## src/rtl/control_sequencer_pkg.sv

```systemverilog
// Shared constants for the control sequencer and the downstream output decoder:
// state codes, opcode values and instruction-word field positions.
package control_sequencer_pkg;

  typedef enum logic [4:0] {
    S_IDLE     = 5'b00000,
    S_LOAD     = 5'b00001,
    S_MOVE     = 5'b00010,
    S_LDPC     = 5'b00011,
    S_BRANCH   = 5'b00100,
    S_ADD1     = 5'b00101,
    S_ADD2     = 5'b00110,
    S_ADD3     = 5'b00111,
    S_XOR1     = 5'b01000,
    S_XOR2     = 5'b01001,
    S_XOR3     = 5'b01010,
    S_SUB1     = 5'b01011,
    S_SUB2     = 5'b01100,
    S_SUB3     = 5'b01101,
    S_MUL1     = 5'b01110,
    S_MUL2     = 5'b01111,
    S_MUL3     = 5'b10000,
    S_DIV1     = 5'b10001,
    S_DIV2     = 5'b10010,
    S_DIV3     = 5'b10011,
    S_ONES1    = 5'b10100,
    S_ONES2    = 5'b10101,
    S_ONES3    = 5'b10110,
    S_ONESALL1 = 5'b10111,  // clear the register-index counter
    S_ONESALL2 = 5'b11000,  // decoder enables the counter -> count = 1
    S_ONESALL3 = 5'b11001,  // loop decision on count
    S_ONESALL4 = 5'b11010,
    S_ONESALL5 = 5'b11011,
    S_ONESALL6 = 5'b11100,  // counter increments here
    S_ONESALL7 = 5'b11101   // loop exit
  } state_t;

  localparam logic [3:0] OP_LOAD    = 4'd0;
  localparam logic [3:0] OP_MOVE    = 4'd1;
  localparam logic [3:0] OP_LDPC    = 4'd2;
  localparam logic [3:0] OP_BRANCH  = 4'd3;
  localparam logic [3:0] OP_ADD     = 4'd4;
  localparam logic [3:0] OP_XOR     = 4'd5;
  localparam logic [3:0] OP_SUB     = 4'd6;
  localparam logic [3:0] OP_MUL     = 4'd7;
  localparam logic [3:0] OP_DIV     = 4'd8;
  localparam logic [3:0] OP_ONES    = 4'd9;
  localparam logic [3:0] OP_ONESALL = 4'd10;

  // Instruction word field positions.
  localparam int OPC_MSB = 15;
  localparam int OPC_LSB = 12;
  localparam int RX_MSB  = 11;
  localparam int RX_LSB  = 8;
  localparam int RY_MSB  = 7;
  localparam int RY_LSB  = 4;

endpackage

```

## src/rtl/control_next_state.sv

```systemverilog
// Purely combinational next-state logic for the control sequencer.
// Hold and reset are applied by the parent, which owns the registers.
module control_next_state
  import control_sequencer_pkg::*;
#(
  parameter int unsigned NUM_REGS        = 8,
  parameter bit          IDLE_ON_ILLEGAL = 1'b1
) (
  input  state_t     i_state,
  input  logic [3:0] i_opcode,
  input  logic       i_run,
  input  logic [3:0] i_count,
  output state_t     o_next_state,
  output logic       o_illegal_next
);

  localparam logic [3:0] LP_LAST = 4'(NUM_REGS);

  // Next state and illegal-opcode flag from current state and inputs.
  always_comb begin
    // NOTE: defaults first so every path assigns every output -- no latches.
    o_next_state   = S_IDLE;
    o_illegal_next = 1'b0;
    case (i_state)
      S_IDLE: begin
        if (i_run) begin
          case (i_opcode)
            OP_LOAD:    o_next_state = S_LOAD;
            OP_MOVE:    o_next_state = S_MOVE;
            OP_LDPC:    o_next_state = S_LDPC;
            OP_BRANCH:  o_next_state = S_BRANCH;
            OP_ADD:     o_next_state = S_ADD1;
            OP_XOR:     o_next_state = S_XOR1;
            OP_SUB:     o_next_state = S_SUB1;
            OP_MUL:     o_next_state = S_MUL1;
            OP_DIV:     o_next_state = S_DIV1;
            OP_ONES:    o_next_state = S_ONES1;
            OP_ONESALL: o_next_state = S_ONESALL1;
            default:    o_illegal_next = IDLE_ON_ILLEGAL;
          endcase
        end
      end
      S_ADD1:     o_next_state = S_ADD2;
      S_ADD2:     o_next_state = S_ADD3;
      S_XOR1:     o_next_state = S_XOR2;
      S_XOR2:     o_next_state = S_XOR3;
      S_SUB1:     o_next_state = S_SUB2;
      S_SUB2:     o_next_state = S_SUB3;
      S_MUL1:     o_next_state = S_MUL2;
      S_MUL2:     o_next_state = S_MUL3;
      S_DIV1:     o_next_state = S_DIV2;
      S_DIV2:     o_next_state = S_DIV3;
      S_ONES1:    o_next_state = S_ONES2;
      S_ONES2:    o_next_state = S_ONES3;
      S_ONESALL1: o_next_state = S_ONESALL2;
      S_ONESALL2: o_next_state = S_ONESALL3;
      // >= rather than == so a runaway counter still terminates the loop.
      S_ONESALL3: o_next_state = (i_count >= LP_LAST) ? S_ONESALL7 : S_ONESALL4;
      S_ONESALL4: o_next_state = S_ONESALL5;
      S_ONESALL5: o_next_state = S_ONESALL6;
      S_ONESALL6: o_next_state = S_ONESALL3;
      // Single-state instructions, chain ends, loop exit and unused codes.
      default:    o_next_state = S_IDLE;
    endcase
  end

endmodule

```

## src/rtl/control_sequencer.sv

```systemverilog
// Control sequencer: owns the state register and the latched instruction word
// that feed the output decoder, and steers the external register-index counter.
module control_sequencer
  import control_sequencer_pkg::*;
#(
  parameter int unsigned NUM_REGS        = 8,
  parameter bit          IDLE_ON_ILLEGAL = 1'b1
) (
  input  logic        i_clk,
  input  logic        i_reset,
  input  logic        i_run,
  input  logic [15:0] i_fncode_in,
  input  logic        i_hold,
  input  logic [3:0]  i_count,
  output logic [4:0]  o_state,
  output logic [15:0] o_fncode,
  output logic        o_busy,
  output logic        o_ctr_clr,
  output logic        o_illegal
);

  state_t      r_state;
  logic [15:0] r_fncode;
  logic        r_illegal;
  state_t      w_next_state;
  logic        w_illegal_next;
  logic        w_accept;

  control_next_state #(
    .NUM_REGS        (NUM_REGS),
    .IDLE_ON_ILLEGAL (IDLE_ON_ILLEGAL)
  ) u_next_state (
    .i_state        (r_state),
    .i_opcode       (i_fncode_in[OPC_MSB:OPC_LSB]),
    .i_run          (i_run),
    .i_count        (i_count),
    .o_next_state   (w_next_state),
    .o_illegal_next (w_illegal_next)
  );

  // An instruction is accepted only when IDLE leaves for a real state.
  assign w_accept = (r_state == S_IDLE) && (w_next_state != S_IDLE);

  // State, instruction latch and illegal pulse; reset beats hold beats advance.
  always_ff @(posedge i_clk) begin
    // NOTE: non-blocking assignments for all state so every register samples
    // pre-edge values, independent of statement order.
    if (i_reset) begin
      r_state   <= S_IDLE;
      r_fncode  <= '0;
      r_illegal <= 1'b0;
    end else if (i_hold) begin
      r_illegal <= 1'b0;
    end else begin
      r_state   <= w_next_state;
      r_illegal <= w_illegal_next;
      if (w_accept) begin
        r_fncode <= i_fncode_in;
      end
    end
  end

  assign o_state   = r_state;
  assign o_fncode  = r_fncode;
  assign o_illegal = r_illegal;
  assign o_busy    = (r_state != S_IDLE);
  assign o_ctr_clr = i_reset || (r_state == S_ONESALL1);

endmodule
```

## config.mk

```make
export PLATFORM = asap7
export DESIGN_NAME = control_sequencer
export DESIGN_NICKNAME = d
export VERILOG_FILES = /design/src/rtl/control_sequencer_pkg.sv /design/src/rtl/control_next_state.sv /design/src/rtl/control_sequencer.sv
export SDC_FILE = /design/constraint.sdc
export NUM_CORES = 1
export LEC_CHECK = 0
export CAP_MARGIN = 20
export CORE_MARGIN = 1.2
export CORE_UTILIZATION = 50
export CORNER = TC
export CTS_BUF_LIST = BUFx4_ASAP7_75t_R BUFx8_ASAP7_75t_R BUFx16f_ASAP7_75t_R
export CTS_CLUSTER_DIAMETER = 15
export CTS_CLUSTER_SIZE = 12
export DETAILED_ROUTE_END_ITERATION = 16
export DONT_BUFFER_PORTS = 1
export HOLD_SLACK_MARGIN = 15.0
export PLACE_DENSITY = 0.68
export SLEW_MARGIN = 20
export SYNTH_ARGS = -nofsm -noshare
export SYNTH_HDL_FRONTEND = slang
export SYNTH_HIERARCHICAL = 1
export SYNTH_MINIMUM_KEEP_SIZE = 0
export SYNTH_SLANG_ARGS = --single-unit
```

## constraint.sdc

```tcl
# times in ps, capacitances in fF
create_clock -name i_clk -period 471 [get_ports i_clk]
set_input_delay 94.2 -clock i_clk [delete_from_list [all_inputs] [get_ports i_clk]]
set_output_delay 94.2 -clock i_clk [all_outputs]
set_load 1 [all_outputs]
```

==> flow_summary.rst, run 1 <==
.. list-table::
   :header-rows: 1

   * - Metric
     - Value
   * - Largest clock skew in the final design
     - 2.201 ps
   * - Pin count of the biggest net entering global routing
     - 24
   * - Fraction of the mapped netlist area in simple logic gates
     - 35.59%
   * - TritonCTS clock tree
     - built
   * - Count of final setup violators
     - 0
   * - Hold_sp
     - i_reset
   * - Total negative setup slack
     - 0 ps
   * - Number of buffers created by CTS
     - 3
   * - Most common cell in the netlist
     - INVx1
   * - Compound-cell area share of the yosys netlist
     - 19.60%
   * - Syn-to-layout area delta
     - 3.545%
   * - Dominant combinational cell family by area after synthesis
     - simple AND/OR/NAND/NOR gates
   * - Detail Route Antenna Nets
     - 0
   * - Total power divided by cell area
     - 6163 nW/um2
   * - Wire length per cell
     - 1.822 um
   * - Sequential Power Share
     - 46.0%
   * - Switching part of the total
     - 29.76%
   * - DRC
     - 0
   * - Net switching component of the power
     - 0.00004140 W
   * - Max-cap violations
     - 0
   * - Clock net sink count
     - 22
   * - Synth top area share
     - 29.43%
   * - Total wire length after detailed routing
     - 419 um
   * - Worst endpoint required time
     - 520 ps
   * - Number of global-route vias before repair
     - 1522
   * - Critical Path, Cell by Cell
     - INVx1 -> OR2x6 -> NOR2x1 -> AO21x1 -> AND2x2 -> OR5x1 -> OR5x1 -> BUFx3 -> AND5x1 -> AO21x2
   * - Upper clock frequency limit
     - 2511 MHz
   * - Top fanout value on the critical path
     - 16
   * - Layout cell share with drive strength beyond 1
     - 26.09%
   * - Clock root buffer
     - BUFx4
   * - Filler-free cell count of the finished design
     - 230
   * - Number of nets at the end of the flow
     - 209
   * - Setup slack, reg-to-reg
     - 73 ps
   * - Hold buffer count at CTS
     - 0
   * - Hold WC Path Type
     - primary input to register
   * - Slew Viols, Final
     - 0
   * - Share of total power in combinational logic
     - 28.9%
   * - Critical Path Start Type
     - register
   * - Fraction of synthesized cell area in xor and xnor cells
     - 1.472%
   * - Outcome
     - completed
   * - Dpl hpwl
     - 329.9 um
   * - Io pins
     - 48
   * - Last weighted congestion value of the routability-driven placer
     - 0.5238
   * - Die boundary height
     - 9.002 um
   * - Post-Synthesis Cell Area
     - 21.80 um2
   * - Number of inserted filler cells in the final layout
     - 238
   * - Area leader, netlist
     - DFFHQNx1
   * - Clock share of power
     - 25.0%
   * - Net count after synthesis
     - 213
   * - Worst-case headroom to the max-slew limit
     - 53.13%
   * - Yosys warning total
     - 33
   * - M4 wirelength from detailed routing
     - 60 um
   * - WL M2
     - 142 um
   * - Crit-path most repeated cell
     - OR5x1
   * - Post-synth ARST share
     - 0%
   * - Worst IR Drop VDD
     - 1987 uV
   * - Die Width
     - 9.002 um
   * - Overall fraction of global-route tracks in use
     - 6.400%
   * - Area share of fa/ha/maj cells after synthesis
     - 0%
   * - Global route total overflow
     - 0
   * - Total core area
     - 40.58 um2
   * - Number of endpoints with negative hold slack in the final report
     - 0
   * - Leading register cell type out of synthesis
     - DFFHQNx1
   * - Final worst path period need
     - 398.2 ps
   * - Cell type group with the largest total delay on the critical path
     - simple AND/OR/NAND/NOR gates
   * - Source-to-sink clock delay at the later pin of the worst-skew pair
     - 52 ps
   * - Top cells by count, synth
     - INVx1, DFFHQNx1, NOR2x1
   * - Total die area
     - 81.04 um2
   * - Cell Count Post-Placement
     - 226
   * - Reg2reg start
     - o_state[3]
   * - Total number of vias
     - 1622
   * - Setup repair after global routing missed its margin
     - false
   * - Clock slew seen by the registers of the worst setup and hold paths
     - 24 ps
   * - Sequential fraction of the synthesis area
     - 29.43%
   * - Post-route fraction of the period consumed by the critical path
     - 84.55%
   * - Count of TritonRoute iterations in the first routing pass
     - 3
   * - Transition time at the pin with the least slew margin
     - 150.0 ps
   * - Data arrival time at the worst-slack endpoint
     - 447 ps
   * - Count of buffers from port buffering
     - 0
   * - Buffers from clock root to sink, at most
     - 2
   * - Cell count after synthesis
     - 189
   * - Number of DRC markers in iteration 0
     - 41
   * - Sort of element at the end of the critical path
     - register
   * - Buffers plus inverters on the worst setup path
     - 2
   * - Distinct cell type count of the synthesized netlist
     - 27
   * - Synthesized area per cell
     - 0.1153 um2
   * - Site row count
     - 23
   * - First element of the critical path
     - o_state[3]
   * - Count of buffers added by post-CTS timing repair for setup
     - 0
   * - Starting Density
     - 53.72%
   * - #FFs+latches synth
     - 22
   * - Total M3 wirelength after detailed routing
     - 185 um
   * - Internal power consumption
     - 0.00009768 W
   * - Post-CTS sizing
     - 0
   * - Global-route wire length before repair
     - 673 um
   * - H-tree Lvls
     - 1
   * - Vias/cell
     - 7.052
   * - Top cells by area in the synthesized netlist
     - DFFHQNx1, NOR2x1, AND5x1
   * - Class of the most critical setup path
     - register to register
   * - Library cell contributing the largest single delay on the critical path
     - DFFHQNx1
   * - Critical path's largest stage delay
     - 62 ps
   * - Pleak
     - 19.25 nW
   * - Number of antenna cells inserted
     - 0
-- placed cells by master (no fill, tap or decap), types with 2 or more instances in the layout --
| cell type | n |
|---|---|
| AO21x2 | 10 |
| NAND2x1 | 2 |
| AND3x1 | 7 |
| BUFx4 | 3 |
| DFFHQNx1 | 22 |
| XOR2x2 | 2 |
| OR5x1 | 2 |
| AND2x2 | 4 |
| OR2x2 | 6 |
| BUFx3 | 6 |
| INVx1 | 32 |
| AO32x1 | 3 |
| OAI21x1 | 2 |
| OA211x2 | 6 |
| NOR2x1 | 22 |
| AND4x1 | 8 |
| AND5x1 | 16 |
| OA21x2 | 5 |
| OR3x1 | 4 |
| AO21x1 | 15 |
-- metal layers --
| metal | track usage (%) | vias to the layer above | part of all wire, % |
|---|---|---|---|
| M7 | 0 | - | 0 |
| M6 | 0 | 0 | 0 |
| M5 | 2.857 | 0 | 7.2 |
| M4 | 2.795 | 25 | 14 |
| M3 | 12.85 | 126 | 44 |
| M2 | 12.79 | 823 | 34 |
| M1 | - | 648 | - |
-- logic make-up after synthesis --
group / after synthesis
AO/OA/AOI/OAI: 42
XOR/XNOR: 2
buffers and inverters: 48
flip-flops: 22
AND/OR/NAND/NOR: 75
-- state kept, by name, indices dropped and copies added, names as in the netlist --
| register | flops |
|---|---|
| o_state | 5 |
| o_fncode | 16 |
| o_illegal | 1 |
-- per-stage QoR --
stage                     worst slack, ps  util [%]  hold WS [ps]  total power (W)  area (um2)
after floorplan                     89.95         -         70.70        0.0001094       21.80
after global placement              80.74     54.44         71.53        0.0001062       22.09
after detailed placement            78.59     54.44         72.43        0.0001067       22.09
after CTS                           74.11     55.62         51.21        0.0001396       22.57
after global routing                59.33     55.62         50.70        0.0001433       22.57
final                               72.78     55.62         51.10        0.0001391       22.57
-- path summary, 6_finish.rpt --
| check | endpoint | cells after the start |
|---|---|---|
| worst max register to register | o_fncode[4] | 10 |
| worst min register to register | o_fncode[13] | 2 |
| worst min-delay path | o_fncode[15] | 2 |
| worst max-delay path | o_fncode[4] | 10 |
-- layout make-up --
class / count / area, um2 / share of cell area (%)
multi-input cells: 119 / 12.35 / 54.72
flip-flops and latches: 22 / 6.415 / 28.42
inverters: 33 / 1.458 / 6.460
well taps: 46 / 1.341 / 5.943
repair buffers: 6 / 0.5249 / 2.326
clock buffers: 4 / 0.4811 / 2.132
-- power groups by stage --
| stage | Sequential, W | Combinational, W | Clock [W] |
|---|---|---|---|
| floorplan | 0.0000661 | 0.0000432 | 0 |
| global placement | 0.0000664 | 0.0000398 | 0 |
| detailed placement | 0.0000664 | 0.0000403 | 0 |
| CTS | 0.0000641 | 0.0000404 | 0.0000351 |
| global route | 0.0000644 | 0.0000425 | 0.0000364 |
| finish | 0.0000640 | 0.0000402 | 0.0000348 |
Power figures use the tool's default switching activity.
==> run 2: changes to the inputs <==
- PLACE_DENSITY: 0.68 -> 0.7
- clock period: 471 -> 320 ps (I/O delays scaled with it)
==> run 2 against run 1 <==
Compared with the run above:
- the flow now finishes with violations (negative setup slack)
- first-iteration DRC count is 15% lower
- total power grew 53%
- sequential power is 48% higher
- wire length increased by 7.2%
- via count up 6.2%
- worst hold slack got worse by 31 ps
- cell area is 10% higher
- register-to-register slack worse by 110 ps
- worst setup slack lost 110 ps
- core utilization grew 5.6 points
- clock-buffer cell count is 1 lower
- global-route usage up 0.36 points
- critical path type unchanged
- critical endpoint is now o_fncode[3]
- largest power group unchanged
==> flow_summary.rst, run 2 (synthesis results as in run 1) <==
.. list-table::
   :header-rows: 1

   * - Metric
     - Value
   * - Outcome
     - finished, violations left (was completed)
   * - Violations in the final reports
     - negative setup slack
   * - Hold Path Stages
     - 2 (unchanged)
   * - Die Width
     - 9.002 um (unchanged)
   * - Levels on crit path
     - 10 (unchanged)
   * - Count of buffers from port buffering
     - 0 (unchanged)
   * - Library cell contributing the largest single delay on the critical path
     - OR5x2 (was DFFHQNx1)
   * - Clock slew seen by the registers of the worst setup and hold paths
     - 25 ps (was 24 ps)
   * - Critical Path, Cell by Cell
     - INVx2 -> INVx1 -> AND2x2 -> AO32x1 -> AO32x1 -> AO21x1 -> OR5x2 -> BUFx6f -> AND5x1 -> AO21x2 (was INVx1 -> OR2x6 -> NOR2x1 -> AO21x1 -> AND2x2 -> OR5x1 -> OR5x1 -> BUFx3 -> AND5x1 -> AO21x2)
   * - Count of TritonRoute iterations in the first routing pass
     - 3 (unchanged)
   * - Number of buffers created by CTS
     - 3 (unchanged)
   * - Count of final setup violators
     - 16 (was 0)
   * - Depth of the worst register-to-register path
     - 10 (unchanged)
   * - Total number of vias
     - 1722 (was 1622)
   * - Sort of element at the end of the critical path
     - register (unchanged)
   * - Vias/cell
     - 6.861 (was 7.052)
   * - Total area of multi-input combinational cells
     - 12.67 um2 (was 12.35 um2)
   * - Clock root buffer
     - BUFx4 (unchanged)
   * - Setup slack after layout
     - -41.80 ps (was 72.78 ps)
   * - Global-route wire length before repair
     - 706 um (was 673 um)
   * - Total core area
     - 40.58 um2 (unchanged)
   * - Number of endpoints with negative hold slack in the final report
     - 0 (unchanged)
   * - Total power divided by cell area
     - 8566 nW/um2 (was 6163 nW/um2)
   * - Total die area
     - 81.04 um2 (unchanged)
   * - Last weighted congestion value of the routability-driven placer
     - 0.5340 (was 0.5238)
   * - Post-route fraction of the period consumed by the critical path
     - 113.1% (was 84.55%)
   * - Max-cap violations
     - 0 (unchanged)
   * - Layout cell share with drive strength beyond 1
     - 37.56% (was 26.09%)
   * - Final worst path period need
     - 361.8 ps (was 398.2 ps)
   * - Pin count of the biggest net entering global routing
     - 25 (was 24)
   * - Upper clock frequency limit
     - 2764 MHz (was 2511 MHz)
   * - Global route total overflow
     - 0 (unchanged)
   * - Critical Path Start Type
     - register (unchanged)
   * - Data arrival time at the worst-slack endpoint
     - 412 ps (was 447 ps)
   * - Buffers from clock root to sink, at most
     - 2 (unchanged)
   * - Setup repair after global routing missed its margin
     - true (was false)
   * - Worst-case headroom to the max-slew limit
     - 43.66% (was 53.13%)
   * - TritonCTS clock tree
     - built (unchanged)
   * - Buffers plus inverters on the worst setup path
     - 3 (was 2)
   * - H-tree Lvls
     - 1 (unchanged)
   * - Number of antenna cells inserted
     - 0 (unchanged)
   * - Die boundary height
     - 9.002 um (unchanged)
   * - Most common cell after layout, fill and taps aside
     - INVx1 (unchanged)
   * - Layout Cell Area excl Fill
     - 24.84 um2 (was 22.57 um2)
   * - Top fanout value on the critical path
     - 9 (was 16)
   * - Wire length per cell
     - 1.789 um (was 1.822 um)
   * - Io pins
     - 48 (unchanged)
   * - Cell type group with the largest total delay on the critical path
     - simple AND/OR/NAND/NOR gates (unchanged)
   * - Largest register FFs
     - 16 (unchanged)
   * - Clock net sink count
     - 22 (unchanged)
   * - Site row count
     - 23 (unchanged)
   * - Total wire length after detailed routing
     - 449 um (was 419 um)
   * - Dpl hpwl
     - 355.8 um (was 329.9 um)
   * - Worst IR Drop VDD
     - 2996 uV (was 1987 uV)
   * - Source-to-sink clock delay at the later pin of the worst-skew pair
     - 52 ps (about the same)
   * - Placement-stage cell area
     - 23.88 um2 (was 22.09 um2)
   * - Tightest hold margin
     - 19.72 ps (was 51.10 ps)
   * - Worst endpoint required time
     - 370 ps (was 520 ps)
   * - Number of nets at the end of the flow
     - 230 (was 209)
   * - Slew Viols, Final
     - 0 (unchanged)
   * - Detail Route Antenna Nets
     - 0 (unchanged)
   * - Class of the most critical setup path
     - register to register (unchanged)
   * - Register area
     - 6.415 um2 (unchanged)
   * - Largest clock skew in the final design
     - 1.478 ps (was 2.201 ps)
   * - Overall fraction of global-route tracks in use
     - 6.761% (was 6.400%)
   * - Transition time at the pin with the least slew margin
     - 180.3 ps (was 150.0 ps)
   * - Crit-path most repeated cell
     - AO32x1 (was OR5x1)
   * - Number of global-route vias before repair
     - 1565 (was 1522)
   * - Starting Density
     - 53.72% (unchanged)
   * - Number of inserted filler cells in the final layout
     - 223 (was 238)
   * - Hold WC Path Type
     - primary input to register (unchanged)
   * - Pleak
     - 22.86 nW (was 19.25 nW)
   * - DRC
     - 0 (unchanged)
   * - Number of DRC markers in iteration 0
     - 35 (was 41)
   * - Critical path's largest stage delay
     - 69 ps (was 62 ps)
   * - Syn-to-layout area delta
     - 13.98% (was 3.545%)
   * - Leading cell types in the layout, fill and taps excluded
     - INVx1, BUFx3, NOR2x1, DFFHQNx1, AND5x1 (was INVx1, NOR2x1, DFFHQNx1)
==> run 2: changes by cell type in the layout (fill, tap and decap cells not counted), sizes merged <==
cell,previous run,this run
NAND3,1,2
INV,33,34
BUF,10,29
==> run 2: report_power, final <==
group / internal (W) / leakage [nW] / switching [W]
Combinational: 0.0000365 / 17.5 / 0.0000381
Clock: 0.0000184 / 0.435 / 0.0000254
Sequential: 0.0000902 / 4.88 / 0.00000431
Total: 0.000145 / 22.9 / 0.0000678
==> run 2: metal layers <==
metal	wire (um)	share of wire, %	vias up	track usage [%]
M2	155	35	899	13.94
M1	-	-	691	-
M3	211	47	110	13.65
M6	0	0	0	0
M4	56	12	22	2.329
M7	0	0	-	0
M5	26	5.8	0	3.073
==> run 2: area by class of cell <==
type / count / area share, %
sequential: 22 / 25.82
clock inverter: 1 / 0.2934
timing repair buffer: 26 / 9.859
inverter: 33 / 6.397
tap: 46 / 5.399
clock buffer: 3 / 1.232
multi-input combinational: 120 / 51.00
==> run 2: path summary, 6_finish.rpt <==
kind / start / endpoint / slack (ps)
setup / recovery: o_state[2] / o_fncode[3] / -42
hold / removal: i_reset / o_fncode[13] / 20
setup reg to reg: o_state[2] / o_fncode[3] / -42
hold reg to reg: o_fncode[12] / o_fncode[12] / 72
==> run 2: repair_timing <==
item                                    in CTS  in global routing
pin swaps                                    1                  1
gates resized for setup                      5                  2
setup buffers                                1                  1
hold buffers                                 0                  0
endpoints found under the setup margin      16                 16
endpoints found under the hold margin        0                  0
cloned                                       1                  0
==> run 2: stage by stage <==
stage	total power [W]	TNS [ps]	utilization, %	worst slack [ps]	std cells
final	0.0002128	-632.6	61.23	-41.80	251
after global routing	0.0002185	-773.1	61.23	-50.20	251
after CTS	0.0002126	-665.5	60.94	-43.67	250
after detailed placement	0.0001670	-813.0	58.86	-52.52	244
after global placement	0.0001656	-740.9	58.86	-47.73	244
after floorplan	0.0001621	-470.0	-	-37.29	189
==> run 3: changes to the inputs <==
- PLACE_DENSITY: 0.7 -> 0.68
- clock period: 320 -> 400 ps (I/O delays scaled with it)
==> run 3 against run 2 <==
Compared with the run above:
- the run now ends clean
- total power shrank 26%
- combinational power shrank 33%
- core utilization shrank 5.2 points
- cell area shrank 8.5%
- wire length shrank 2.0%
- register-to-register slack gained 52 ps
==> flow_summary.rst, run 3 (synthesis results as in run 1) <==
.. list-table::
   :header-rows: 1

   * - Metric
     - Value
   * - Die Width
     - 9.002 um (unchanged)
   * - Transition time at the pin with the least slew margin
     - 154.5 ps (was 180.3 ps)
   * - Wire length per cell
     - 1.888 um (was 1.789 um)
   * - Max-cap violations
     - 0 (unchanged)
   * - Hold_sp
     - i_reset (unchanged)
   * - Depth of the worst register-to-register path
     - 10 (unchanged)
   * - Total wire length after detailed routing
     - 440 um (was 449 um)
   * - TritonCTS clock tree
     - built (unchanged)
   * - Clock share of power
     - 20.4% (was 20.6%)
   * - Post-route fraction of the period consumed by the critical path
     - 97.52% (was 113.1%)
   * - Largest clock skew in the final design
     - 2.625 ps (was 1.478 ps)
   * - Top fanout value on the critical path
     - 10 (was 9)
   * - End of the worst register-to-register path
     - o_fncode[4] (was o_fncode[3])
   * - Overall fraction of global-route tracks in use
     - 6.491% (was 6.761%)
   * - Count of final setup violators
     - 0 (was 16)
   * - Library cell contributing the largest single delay on the critical path
     - DFFHQNx1 (was OR5x2)
   * - Count of TritonRoute iterations in the first routing pass
     - 2 (was 3)
   * - Total die area
     - 81.04 um2 (unchanged)
   * - Number of nets at the end of the flow
     - 213 (was 230)
   * - Outcome
     - completed (was finished, violations left)
   * - Dpl hpwl
     - 342.6 um (was 355.8 um)
   * - Number of endpoints with negative hold slack in the final report
     - 0 (unchanged)
   * - Clock root buffer
     - BUFx4 (unchanged)
   * - Total core area
     - 40.58 um2 (unchanged)
   * - Hold buffer count at CTS
     - 0 (unchanged)
   * - Starting Density
     - 53.72% (unchanged)
   * - Layout cell share with drive strength beyond 1
     - 27.27% (was 37.56%)
   * - Reg2reg start
     - o_state[3] (was o_state[2])
   * - Worst IR Drop VDD
     - 2267 uV (was 2996 uV)
   * - Setup slack, reg-to-reg
     - 10 ps (was -42 ps)
   * - Number of buffers created by CTS
     - 3 (unchanged)
   * - Critical Path Start Type
     - register (unchanged)
   * - Hold WC Path Type
     - primary input to register (unchanged)
   * - Data arrival time at the worst-slack endpoint
     - 439 ps (was 412 ps)
   * - Total power divided by cell area
     - 6919 nW/um2 (was 8566 nW/um2)
   * - Setup Slack @ Placement
     - 11.13 ps (was -52.52 ps)
   * - Setup slack after layout
     - 9.905 ps (was -41.80 ps)
   * - Worst endpoint required time
     - 449 ps (was 370 ps)
   * - Post-CTS sizing
     - 0 (was 5)
   * - Syn-to-layout area delta
     - 4.348% (was 13.98%)
   * - Count of buffers from port buffering
     - 0 (unchanged)
   * - Die boundary height
     - 9.002 um (unchanged)
   * - Count of buffers added by post-CTS timing repair for setup
     - 0 (was 1)
   * - Most common cell after layout, fill and taps aside
     - INVx1 (unchanged)
   * - Buffers plus inverters on the worst setup path
     - 3 (unchanged)
   * - Total negative setup slack
     - 0 ps (was -632.6 ps)
   * - Layout Cell Area excl Fill
     - 22.74 um2 (was 24.84 um2)
   * - Pleak
     - 19.55 nW (was 22.86 nW)
   * - Io pins
     - 48 (unchanged)
   * - Critical path's largest stage delay
     - 62 ps (was 69 ps)
   * - Source-to-sink clock delay at the later pin of the worst-skew pair
     - 52 ps (about the same)
   * - H-tree Lvls
     - 1 (unchanged)
   * - Vias/cell
     - 7.017 (was 6.861)
   * - Number of antenna cells inserted
     - 0 (unchanged)
   * - DRC
     - 0 (unchanged)
   * - Clock slew seen by the registers of the worst setup and hold paths
     - 23 ps (was 25 ps)
   * - Number of global-route vias before repair
     - 1541 (was 1565)
   * - Site row count
     - 23 (unchanged)
   * - Buffers from clock root to sink, at most
     - 2 (unchanged)
   * - Sequential Power Share
     - 47.9% (was 44.4%)
   * - Placement-stage cell area
     - 22.44 um2 (was 23.88 um2)
   * - Share of total power in combinational logic
     - 31.7% (was 35.0%)
   * - Class of the most critical setup path
     - register to register (unchanged)
   * - Pin count of the biggest net entering global routing
     - 24 (was 25)
   * - Final worst path period need
     - 390.1 ps (was 361.8 ps)
   * - Global-route wire length before repair
     - 680 um (was 706 um)
   * - Leading cell types in the layout, fill and taps excluded
     - INVx1, NOR2x1, DFFHQNx1 (was INVx1, BUFx3, NOR2x1, DFFHQNx1, AND5x1)
   * - Net switching component of the power
     - 0.00004881 W (was 0.00006778 W)
   * - Global route total overflow
     - 0 (unchanged)
   * - Hold Path End
     - o_fncode[11] (was o_fncode[13])
   * - Critical Path, Cell by Cell
     - INVx1 -> BUFx3 -> NOR2x1 -> AO32x1 -> AO32x1 -> AO21x1 -> OR5x1 -> BUFx3 -> AND5x1 -> AO21x2 (was INVx2 -> INVx1 -> AND2x2 -> AO32x1 -> AO32x1 -> AO21x1 -> OR5x2 -> BUFx6f -> AND5x1 -> AO21x2)
   * - Slew Viols, Final
     - 0 (unchanged)
   * - Upper clock frequency limit
     - 2563 MHz (was 2764 MHz)
   * - Total number of vias
     - 1635 (was 1722)
   * - Detail Route Antenna Nets
     - 0 (unchanged)
   * - Sort of element at the end of the critical path
     - register (unchanged)
   * - Number of DRC markers in iteration 0
     - 11 (was 35)
   * - Last weighted congestion value of the routability-driven placer
     - 0.5241 (was 0.5340)
   * - Cell type group with the largest total delay on the critical path
     - compound AO/OA/AOI/OAI gates (was simple AND/OR/NAND/NOR gates)
   * - Switching part of the total
     - 31.02% (was 31.85%)
   * - Largest register FFs
     - 16 (unchanged)
   * - Hold Path Stages
     - 2 (unchanged)
   * - Clock net sink count
     - 22 (unchanged)
   * - Internal power consumption
     - 0.0001085 W (was 0.0001450 W)
   * - Worst-case headroom to the max-slew limit
     - 51.71% (was 43.66%)
   * - Setup repair after global routing missed its margin
     - false (was true)
==> run 3: cell type report <==
cell class                 count  area, um2
fill                         233      17.83
inverter                      33      1.458
multi-input combinational    119      12.35
timing repair buffer          10     0.8748
clock buffer                   3     0.3062
sequential                    22      6.415
tap                           46      1.341
==> run 3: how the worst max path moves through the flow <==
stage | startpoint | endpoint | slack [ps] | depth (start not counted)
floorplan | o_state[3] | o_fncode[1] | 19 | 12
global placement | o_state[0] | o_fncode[7] | 13 | 10
detailed placement | o_state[0] | o_fncode[4] | 11 | 10
CTS | o_state[0] | o_fncode[4] | 11 | 11
global route | o_state[3] | o_fncode[0] | 3 | 10
finish | o_state[3] | o_fncode[4] | 10 | 10
==> run 3: layer usage <==
layer / GRT usage, % / up-vias / wire length [um] / share of wire [%]
M7: 0 / - / 0 / 0
M1: - / 655 / - / -
M3: 13.77 / 95 / 209 / 48
M5: 2.965 / 0 / 24 / 5.5
M2: 12.34 / 860 / 160 / 36
M6: 0 / 0 / 0 / 0
M4: 2.536 / 25 / 45 / 10
==> run 3: power by group through the flow <==
stage               combinational [W]  clock [W]  sequential [W]
global placement            0.0000490          0       0.0000782
CTS                         0.0000498  0.0000321       0.0000755
detailed placement          0.0000497          0       0.0000782
floorplan                   0.0000509          0       0.0000779
global route                0.0000522  0.0000337       0.0000757
finish                      0.0000499  0.0000321       0.0000754
==> run 3: stage by stage <==
stage	power, W	std cells	hold WS, ps	utilization, %
after floorplan	0.0001288	189	70.70	-
after global placement	0.0001271	230	71.55	55.30
after detailed placement	0.0001279	230	71.73	55.30
after CTS	0.0001574	233	37.18	56.05
after global routing	0.0001617	233	36.11	56.05
final	0.0001574	233	37.04	56.05
==> run 3: worst register-to-register path, delay by kind of cell, from the launching register on <==
family,cells,stage delay [ps]
DFF,1,62
and+or+nand+nor,3,103
buffers and inverters,3,105
AOI/OAI and AO/OA,4,117
